[src/rtl/imem_loader.sv]
// imem_loader: fills instruction memory from a little-endian byte stream
// (LEN, DATA words, XOR checksum) while holding the core, then releases it.
module imem_loader #(
  parameter logic [31:0] BASE_ADDR     = 32'h0,
  parameter int unsigned DEPTH_WORDS   = 256,
  parameter bit          HOLD_AT_RESET = 1'b1
) (
  input  logic        clk,
  input  logic        rst_n,
  input  logic        start,
  input  logic [7:0]  byte_in,
  input  logic        byte_valid,
  output logic        byte_ready,
  output logic        wr_en,
  output logic [31:0] wr_addr,
  output logic [31:0] wr_data,
  output logic        core_hold,
  output logic        done,
  output logic        error
);

  localparam int unsigned CW = $clog2(DEPTH_WORDS + 1);

  typedef enum logic [2:0] {
    S_IDLE, S_LEN, S_DATA, S_WRITE, S_CSUM, S_DONE, S_ERR
  } state_e;

  state_e         state_q, state_d;
  logic [1:0]     byte_cnt_q, byte_cnt_d;
  logic [CW-1:0]  word_cnt_q, word_cnt_d;
  logic [CW-1:0]  len_q, len_d;
  logic [23:0]    shift_q, shift_d;
  logic [31:0]    csum_q, csum_d;
  logic           wr_en_q, wr_en_d;
  logic [31:0]    wr_addr_q, wr_addr_d;
  logic [31:0]    wr_data_q, wr_data_d;
  logic           byte_ready_q, byte_ready_d;
  logic           done_q, done_d;
  logic           error_q, error_d;
  logic           core_hold_q, core_hold_d;

  logic           accept_c;
  logic           last_byte_c;
  logic [31:0]    assembled_c;

  assign accept_c    = byte_valid && byte_ready_q;
  assign last_byte_c = (byte_cnt_q == 2'd3);
  assign assembled_c = {byte_in, shift_q};

  // Next-state and registered-output logic
  always_comb begin
    state_d      = state_q;
    byte_cnt_d   = byte_cnt_q;
    word_cnt_d   = word_cnt_q;
    len_d        = len_q;
    shift_d      = shift_q;
    csum_d       = csum_q;
    wr_en_d      = 1'b0;
    wr_addr_d    = wr_addr_q;
    wr_data_d    = wr_data_q;
    byte_ready_d = 1'b0;
    done_d       = 1'b0;
    error_d      = 1'b0;
    core_hold_d  = core_hold_q;

    // Shared byte-lane assembly for LEN, DATA and CSUM fields
    if (accept_c) begin
      shift_d    = assembled_c[31:8];
      byte_cnt_d = 2'(byte_cnt_q + 2'd1);
    end

    unique case (state_q)
      S_IDLE, S_DONE, S_ERR: begin
        if (start) begin
          state_d    = S_LEN;
          byte_cnt_d = '0;
          word_cnt_d = '0;
          csum_d     = '0;
        end
      end
      S_LEN: begin
        if (accept_c && last_byte_c) begin
          if (assembled_c == 32'd0 || assembled_c > 32'(DEPTH_WORDS)) begin
            state_d = S_ERR;
          end else begin
            len_d   = CW'(assembled_c);
            state_d = S_DATA;
          end
        end
      end
      S_DATA: begin
        if (accept_c && last_byte_c) begin
          state_d   = S_WRITE;
          wr_en_d   = 1'b1;
          wr_addr_d = BASE_ADDR + (32'(word_cnt_q) << 2);
          wr_data_d = assembled_c;
        end
      end
      S_WRITE: begin
        csum_d     = csum_q ^ wr_data_q;
        word_cnt_d = CW'(word_cnt_q + CW'(1));
        state_d    = (CW'(word_cnt_q + CW'(1)) == len_q) ? S_CSUM : S_DATA;
      end
      S_CSUM: begin
        if (accept_c && last_byte_c) begin
          state_d = (assembled_c == csum_q) ? S_DONE : S_ERR;
        end
      end
      default: state_d = S_IDLE;
    endcase

    // Status outputs follow the state being entered; IDLE keeps reset hold value
    byte_ready_d = (state_d == S_LEN) || (state_d == S_DATA) || (state_d == S_CSUM);
    done_d       = (state_d == S_DONE);
    error_d      = (state_d == S_ERR);
    if (state_d != S_IDLE) begin
      core_hold_d = (state_d != S_DONE);
    end
  end

  // State and output registers
  always_ff @(posedge clk or negedge rst_n) begin
    if (!rst_n) begin
      state_q      <= S_IDLE;
      byte_cnt_q   <= '0;
      word_cnt_q   <= '0;
      len_q        <= '0;
      shift_q      <= '0;
      csum_q       <= '0;
      wr_en_q      <= 1'b0;
      wr_addr_q    <= BASE_ADDR;
      wr_data_q    <= '0;
      byte_ready_q <= 1'b0;
      done_q       <= 1'b0;
      error_q      <= 1'b0;
      core_hold_q  <= HOLD_AT_RESET;
    end else begin
      state_q      <= state_d;
      byte_cnt_q   <= byte_cnt_d;
      word_cnt_q   <= word_cnt_d;
      len_q        <= len_d;
      shift_q      <= shift_d;
      csum_q       <= csum_d;
      wr_en_q      <= wr_en_d;
      wr_addr_q    <= wr_addr_d;
      wr_data_q    <= wr_data_d;
      byte_ready_q <= byte_ready_d;
      done_q       <= done_d;
      error_q      <= error_d;
      core_hold_q  <= core_hold_d;
    end
  end

  assign byte_ready = byte_ready_q;
  assign wr_en      = wr_en_q;
  assign wr_addr    = wr_addr_q;
  assign wr_data    = wr_data_q;
  assign core_hold  = core_hold_q;
  assign done       = done_q;
  assign error      = error_q;

endmodule

[config.mk]
export PLATFORM = asap7
export DESIGN_NAME = imem_loader
export DESIGN_NICKNAME = d
export VERILOG_FILES = /design/src/rtl/imem_loader.sv
export SDC_FILE = /design/constraint.sdc
export NUM_CORES = 1
export LEC_CHECK = 0
export ABC_CLOCK_PERIOD_IN_PS = 465
export BUFFER_PORTS_ARGS = -buffer_cell BUFx2_ASAP7_75t_R
export CAP_MARGIN = 20
export CORE_AREA = 0.8 0.8 14.6 14.8
export CORNER = BC
export CTS_CLUSTER_DIAMETER = 40
export CTS_CLUSTER_SIZE = 14
export DETAILED_ROUTE_END_ITERATION = 16
export DIE_AREA = 0 0 15.4 15.6
export PLACE_DENSITY = 0.73
export REMOVE_ABC_BUFFERS = 1
export SLEW_MARGIN = 20
export SYNTH_ARGS = -nofsm -noshare
export SYNTH_HDL_FRONTEND = slang
export SYNTH_SLANG_ARGS = --single-unit
export TNS_END_PERCENT = 50
[constraint.sdc]
# times in ps, capacitances in fF
create_clock -name clk -period 465 [get_ports clk]
set_clock_uncertainty 20 [all_clocks]
set_input_delay 23.25 -clock clk [delete_from_list [all_inputs] [get_ports clk]]
set_output_delay 23.25 -clock clk [all_outputs]
set_load 3 [all_outputs]
## Yosys cells after proc, flatten, opt, wreduce, memory -nomap -nowiden

Index checks and enable logic that the tools add are counted.

- Add/sub/neg operators: 2
- Order comparisons: 1
- Equal/unequal tests: 16
- Mux-type cells: 17
- Bitwise gates (word level): 2
- Reductions and logical operators: 13

Operator list:

| operator | number |
|---|---|
| $pmux W32 S2 | 1 |
| $eq A32 B32 Y1 | 1 |
| $gt A32 B9 Y1 const B | 1 |
| $logic_not A32 Y1 | 1 |
| $mux W32 | 1 |
| $xor A32 B32 Y32 | 1 |
| $eq A3 B3 Y1 const B | 6 |
| $mux W3 | 6 |
| $pmux W9 S2 | 1 |
| $pmux W3 S5 | 1 |
| $add A9 B1 Y9 const B | 1 |
| $eq A3 B2 Y1 const B | 3 |
| $eq A9 B9 Y1 | 1 |
| $mux W9 | 1 |
| $mux W2 | 4 |
| $eq A3 B1 Y1 const B | 2 |
| $reduce_and A2 Y1 | 2 |
| $logic_not A3 Y1 | 1 |
| $logic_or A1 B1 Y1 | 3 |
| $ne A3 B3 Y1 const B | 1 |
| $reduce_and A3 Y1 | 1 |
| $reduce_bool A3 Y1 | 1 |
| $reduce_or A3 Y1 | 1 |
| $add A2 B1 Y2 const B | 1 |
| 6 further kinds | 8 |

- Flip-flop bits (word level): 125
- Output and inout bits: 69

## Longest topological paths before layout

- Word-level depth: 8
- Gate-level depth with buffers: 10
- Mapped depth without buffers: 8

## Worst setup path before layout

OpenSTA, ideal clock, no wires.

- Kind: register to register
- Start: register word_cnt_q[3]
- End: register byte_ready_q (netlist: byte_ready)
- Arrival time: 249.4 ps
- Data required time: 430.2 ps
- Slack: 180.8 ps
- Stages on the path, launching flop included: 9
- Buffers on the path: 1
- Clock period less this slack: 284.2 ps
- Cells stage by stage: DFFASRHQNx1 > OR5x1 > BUFx3 > OR4x1 > XNOR2x1 > OA211x2 > NAND3x2 > AND3x1 > AO221x2

- Word-level cells in the longest chain between the ends: 7
- Elaborated cells between the ends (all ways): 9
- Classes of those cells: 1 x add/sub; 4 x eq/ne; 2 x mux; 2 x reduce/logical

Ends and longest elaborated chain:

| what | RTL line | RTL |
|---|---|---|
| from (decl) | 30 | `logic [CW-1:0] word_cnt_q, word_cnt_d;` |
| from (signal assigned) | 140 | `word_cnt_q <= word_cnt_d;` |
| $add A9 B1 Y9 (*) | 102 | `state_d = (CW'(word_cnt_q + CW'(1)) == len_q) ? S_CSUM : S_DATA;` |
| $eq A9 B9 Y1 (*) | 102 |  |
| $mux W3 (*) | 102 |  |
| $pmux W3 S5 (*) | 72 | `unique case (state_q)` |
| $eq A3 B1 Y1 or $eq A3 B2 Y1 (tied branches) | 113 | `byte_ready_d = (state_d == S_LEN) \|\| (state_d == S_DATA) \|\| (state_d == S_CSUM);` |
| $logic_or A1 B1 Y1 | 113 |  |
| $logic_or A1 B1 Y1 (*) | 113 |  |
| via byte_ready_d | 37 | `logic byte_ready_q, byte_ready_d;` |
| to (signal assigned) | 147 | `byte_ready_q <= byte_ready_d;` |
| to (decl) | 37 |  |

The timed path passes the listed nets; every way through them passes the cells marked *.
A chain may end at the register's enable or synchronous reset.

## Worst setup path in the final report

- Start: register state_q[2]
- End: register wr_data_q[8] (netlist: wr_data[8])

- Word-level cells in the longest chain between the ends: 2

Ends and longest elaborated chain:

| what | RTL line | RTL |
|---|---|---|
| from (decl) | 28 | `state_e state_q, state_d;` |
| from (signal assigned) | 138 | `state_q <= state_d;` |
| $eq A3 B2 Y1 | 72 |  |
| $reduce_and A2 Y1 (no source line) | -- |  |
| to (signal assigned) | 146 | `wr_data_q <= wr_data_d;` |
| to (decl) | 36 | `logic [31:0] wr_data_q, wr_data_d;` |

No other way between the ends.

==> out/qor.txt <==
Placement Rows = 51
Clock share of power = 0.213
Sw Share = 0.3693
Flops & latches, synth = 125
Fin crit share = 0.7236
Non-filler instance count after layout = 988
Inserted Clock Buffers = 17
Die Y = 15.60 um
Worst slew pin tran = 190.4 ps
CTS Root Cell = BUFx4
Peak supply drop = 5.135 mV
Netlist cell types = 34
Post-CTS sizing = 0
Max-slew violations = 0
Initial DRC count = 183
Syn Std Cell Area = 97.44 sq um
H-tree Lvls = 4
Worst Path Required = 491 ps
Setup crit end kind = register
Post-synth top flop = DFFASRHQNx1
Post-DP Area = 107.5 sq um
Total gr overflow = 0
Die X-Extent = 15.40 um
Pin count of the biggest net entering global routing = 51
Post-route ant nets = 0
Area growth syn-to-layout = 18.93%
Worst reg-to-reg path cell count = 5
Finished layout cell area = 115.9 sq um
Core Box Area = 189.6 sq um
Initial Util = 0.5139
Int Power = 0.001381 W
Via-per-instance ratio = 6.950
Sequential share of the synthesized area = 0.4863
Max-Slew Margin vs Limit = 0.4049
CP endpoint = wr_data[8]$_DFFE_PN0P_
CTS tree = built
Worst reg2reg path endpoint = wr_data[8]$_DFFE_PN0P_
Sequential Power Share = 0.384
Clock-pin slew on the worst setup and hold paths = 11 ps
Startpoint Class = register
Max-Cap Viols = 0
Clk sinks = 125
Ant diodes = 0
Routed len/inst = 1.967 um
TNS Setup = 0 ps
Hold Crit Class = input port to register
P_sw = 0.0008083 W
Overall Global Routing Usage = 0.1008
DRT Wirelength = 1943 um
Period minus WS final = 336.5 ps
First-pass DRT Iterations = 5
CP max FO = 43
Syn Inst Count = 662
Ys Warns = 1
First-pass GRT wire length = 3145 um
Worst setup path class = register to register
Avg Inst Size Synth = 0.1472 sq um
Bufs on Longest Clock Path = 2
Flop-to-flop setup slack = 129 ps
Pwr dens = 18890 nW/um^2
Final setup fails = 0
DPL Wire Length = 1334 um
CP Data Arrival Time = 362 ps
Via count = 6867
Final hold violations = 0
Insertion delay of the later-clocked pin in the worst-skew pair = 62 ps
# IOs = 81
Vias in the first global route = 6239
Max frequency = 2972 MHz
Post-synthesis async set-or-reset flop share = 1.000
Placer congestion estimate = 0.5737
Hold wc startpoint = byte_in[5]
Crit. Startpoint = state_q[2]$_DFF_PN0_
Fill cells = 962
Comb power frac = 0.403
Final hold slack = 1.353 ps
Postcts setup bufs = 0
Status = finished clean
RSZ-0062 raised after global routing = false
Fraction of layout cells with a size suffix above 1 = 0.2901
FF-to-FF Start = state_q[2]$_DFF_PN0_
Most frequent cells in the layout = DFFASRHQNx1 (125), TIEHIx1 (125), BUFx2 (98)
Nets = 885
Die area = 240.2 sq um
Count of input and output buffers = 57
P_leak = 58.55 nW
Placed insts = 915
Drt drc = 0
-- power groups by stage --
stage          registers (W)  logic (W)  clock network [W]
2_1_floorplan       0.000811   0.000729                  0
3_3_place_gp        0.000840   0.000851                  0
3_5_place_dp        0.000847   0.000863                  0
4_1_cts             0.000839   0.000882           0.000469
5_1_grt             0.000852   0.000919           0.000485
6_report            0.000840   0.000883           0.000467
-- layout make-up --
type | count | area [sq um] | share of cell area
multi-input combinational | 408 | 42.69 | 0.3684
timing repair buffer | 103 | 7.888 | 0.06807
clock inverter | 8 | 0.5978 | 0.005159
inverter | 70 | 3.091 | 0.02667
tie | 148 | 6.474 | 0.05586
tap | 102 | 2.974 | 0.02567
clock buffer | 24 | 4.782 | 0.04127
sequential | 125 | 47.39 | 0.4089
-- how the worst min path moves through the flow --
stage	endpoint	slack, ps	cells after the start
after floorplan	core_hold$_DFFE_PN1P_	-23	0
after CTS	wr_data[29]$_DFFE_PN0P_	0.3	5
final	wr_data[29]$_DFFE_PN0P_	1	5
after global placement	len_q[6]$_DFFE_PN0P_	21	1
after detailed placement	word_cnt_q[5]$_DFFE_PN0P_	20	1
after global routing	shift_q[21]$_DFFE_PN0P_	0.3	5
-- cell usage after synthesis (4+ instances only) --
| cell type | count | area share |
|---|---|---|
| XNOR2x2 | 19 | 0.031 |
| AOI21x1 | 22 | 0.026 |
| DFFASRHQNx1 | 125 | 0.49 |
| NOR2x1 | 10 | 0.0090 |
| BUFx2 | 54 | 0.040 |
| OAI21x1 | 35 | 0.042 |
| AND5x1 | 5 | 0.0060 |
| AO21x1 | 32 | 0.029 |
| INVx1 | 69 | 0.031 |
| OR3x1 | 36 | 0.032 |
| XOR2x2 | 21 | 0.035 |
| OA21x2 | 50 | 0.052 |
| AND3x1 | 64 | 0.057 |
| OR4x1 | 13 | 0.014 |
| NAND2x1 | 48 | 0.043 |
| OR5x1 | 4 | 0.0048 |
| AND4x1 | 10 | 0.010 |
| OR2x2 | 4 | 0.0036 |
| AND2x2 | 18 | 0.016 |
-- repair_timing --
action                                 CTS  global route
endpoints found under the hold margin   71             0
hold buffers                            41             0
setup endpoints to repair                0             0
-- cell families after synthesis --
group                    Yosys count  synth area share
AND/OR/NAND/NOR                  213            0.1995
other                              2         0.0008978
adder cells (fa/ha/maj)            1          0.001347
XOR/XNOR                          41           0.06763
flip-flops                       125            0.4863
buffers and inverters            127           0.07527
AO/OA/AOI/OAI                    153            0.1691
-- layer usage --
metal | wire [um] | share of wire | global-route usage | up-vias
M4 | 191 | 0.098 | 0.03167 | 70
M7 | 0 | 0 | 0 | -
M6 | 0 | 0 | 0 | 0
M1 | - | - | - | 2484
M3 | 1034 | 0.53 | 0.2148 | 479
M5 | 51 | 0.026 | 0.02564 | 0
M2 | 666 | 0.34 | 0.2202 | 3834
-- flip-flops by register name (all words and copies together) (netlist names), 2 cells and up --
register,flops
csum_q,32
wr_data,32
shift_q,24
len_q,9
word_cnt_q,9
wr_addr,9
state_q,3
byte_cnt_q,2
-- critical path, stage by stage, from the launching register on --
cell,delay [ps]
DFFASRHQNx1,75
INVx1,20
OR4x1,54
INVx2,52
BUFx6f,34
OA21x2,28
-- per-stage QoR --
stage	utilization	total power, W	setup slack (ps)
after global placement	0.5653	0.001692	143.1
after CTS	0.6112	0.002189	140.3
after detailed placement	0.5670	0.001709	143.0
after global routing	0.6112	0.002256	123.9
final	0.6112	0.002189	128.5
after floorplan	-	0.001540	71.14
Power figures use the tool's default switching activity.
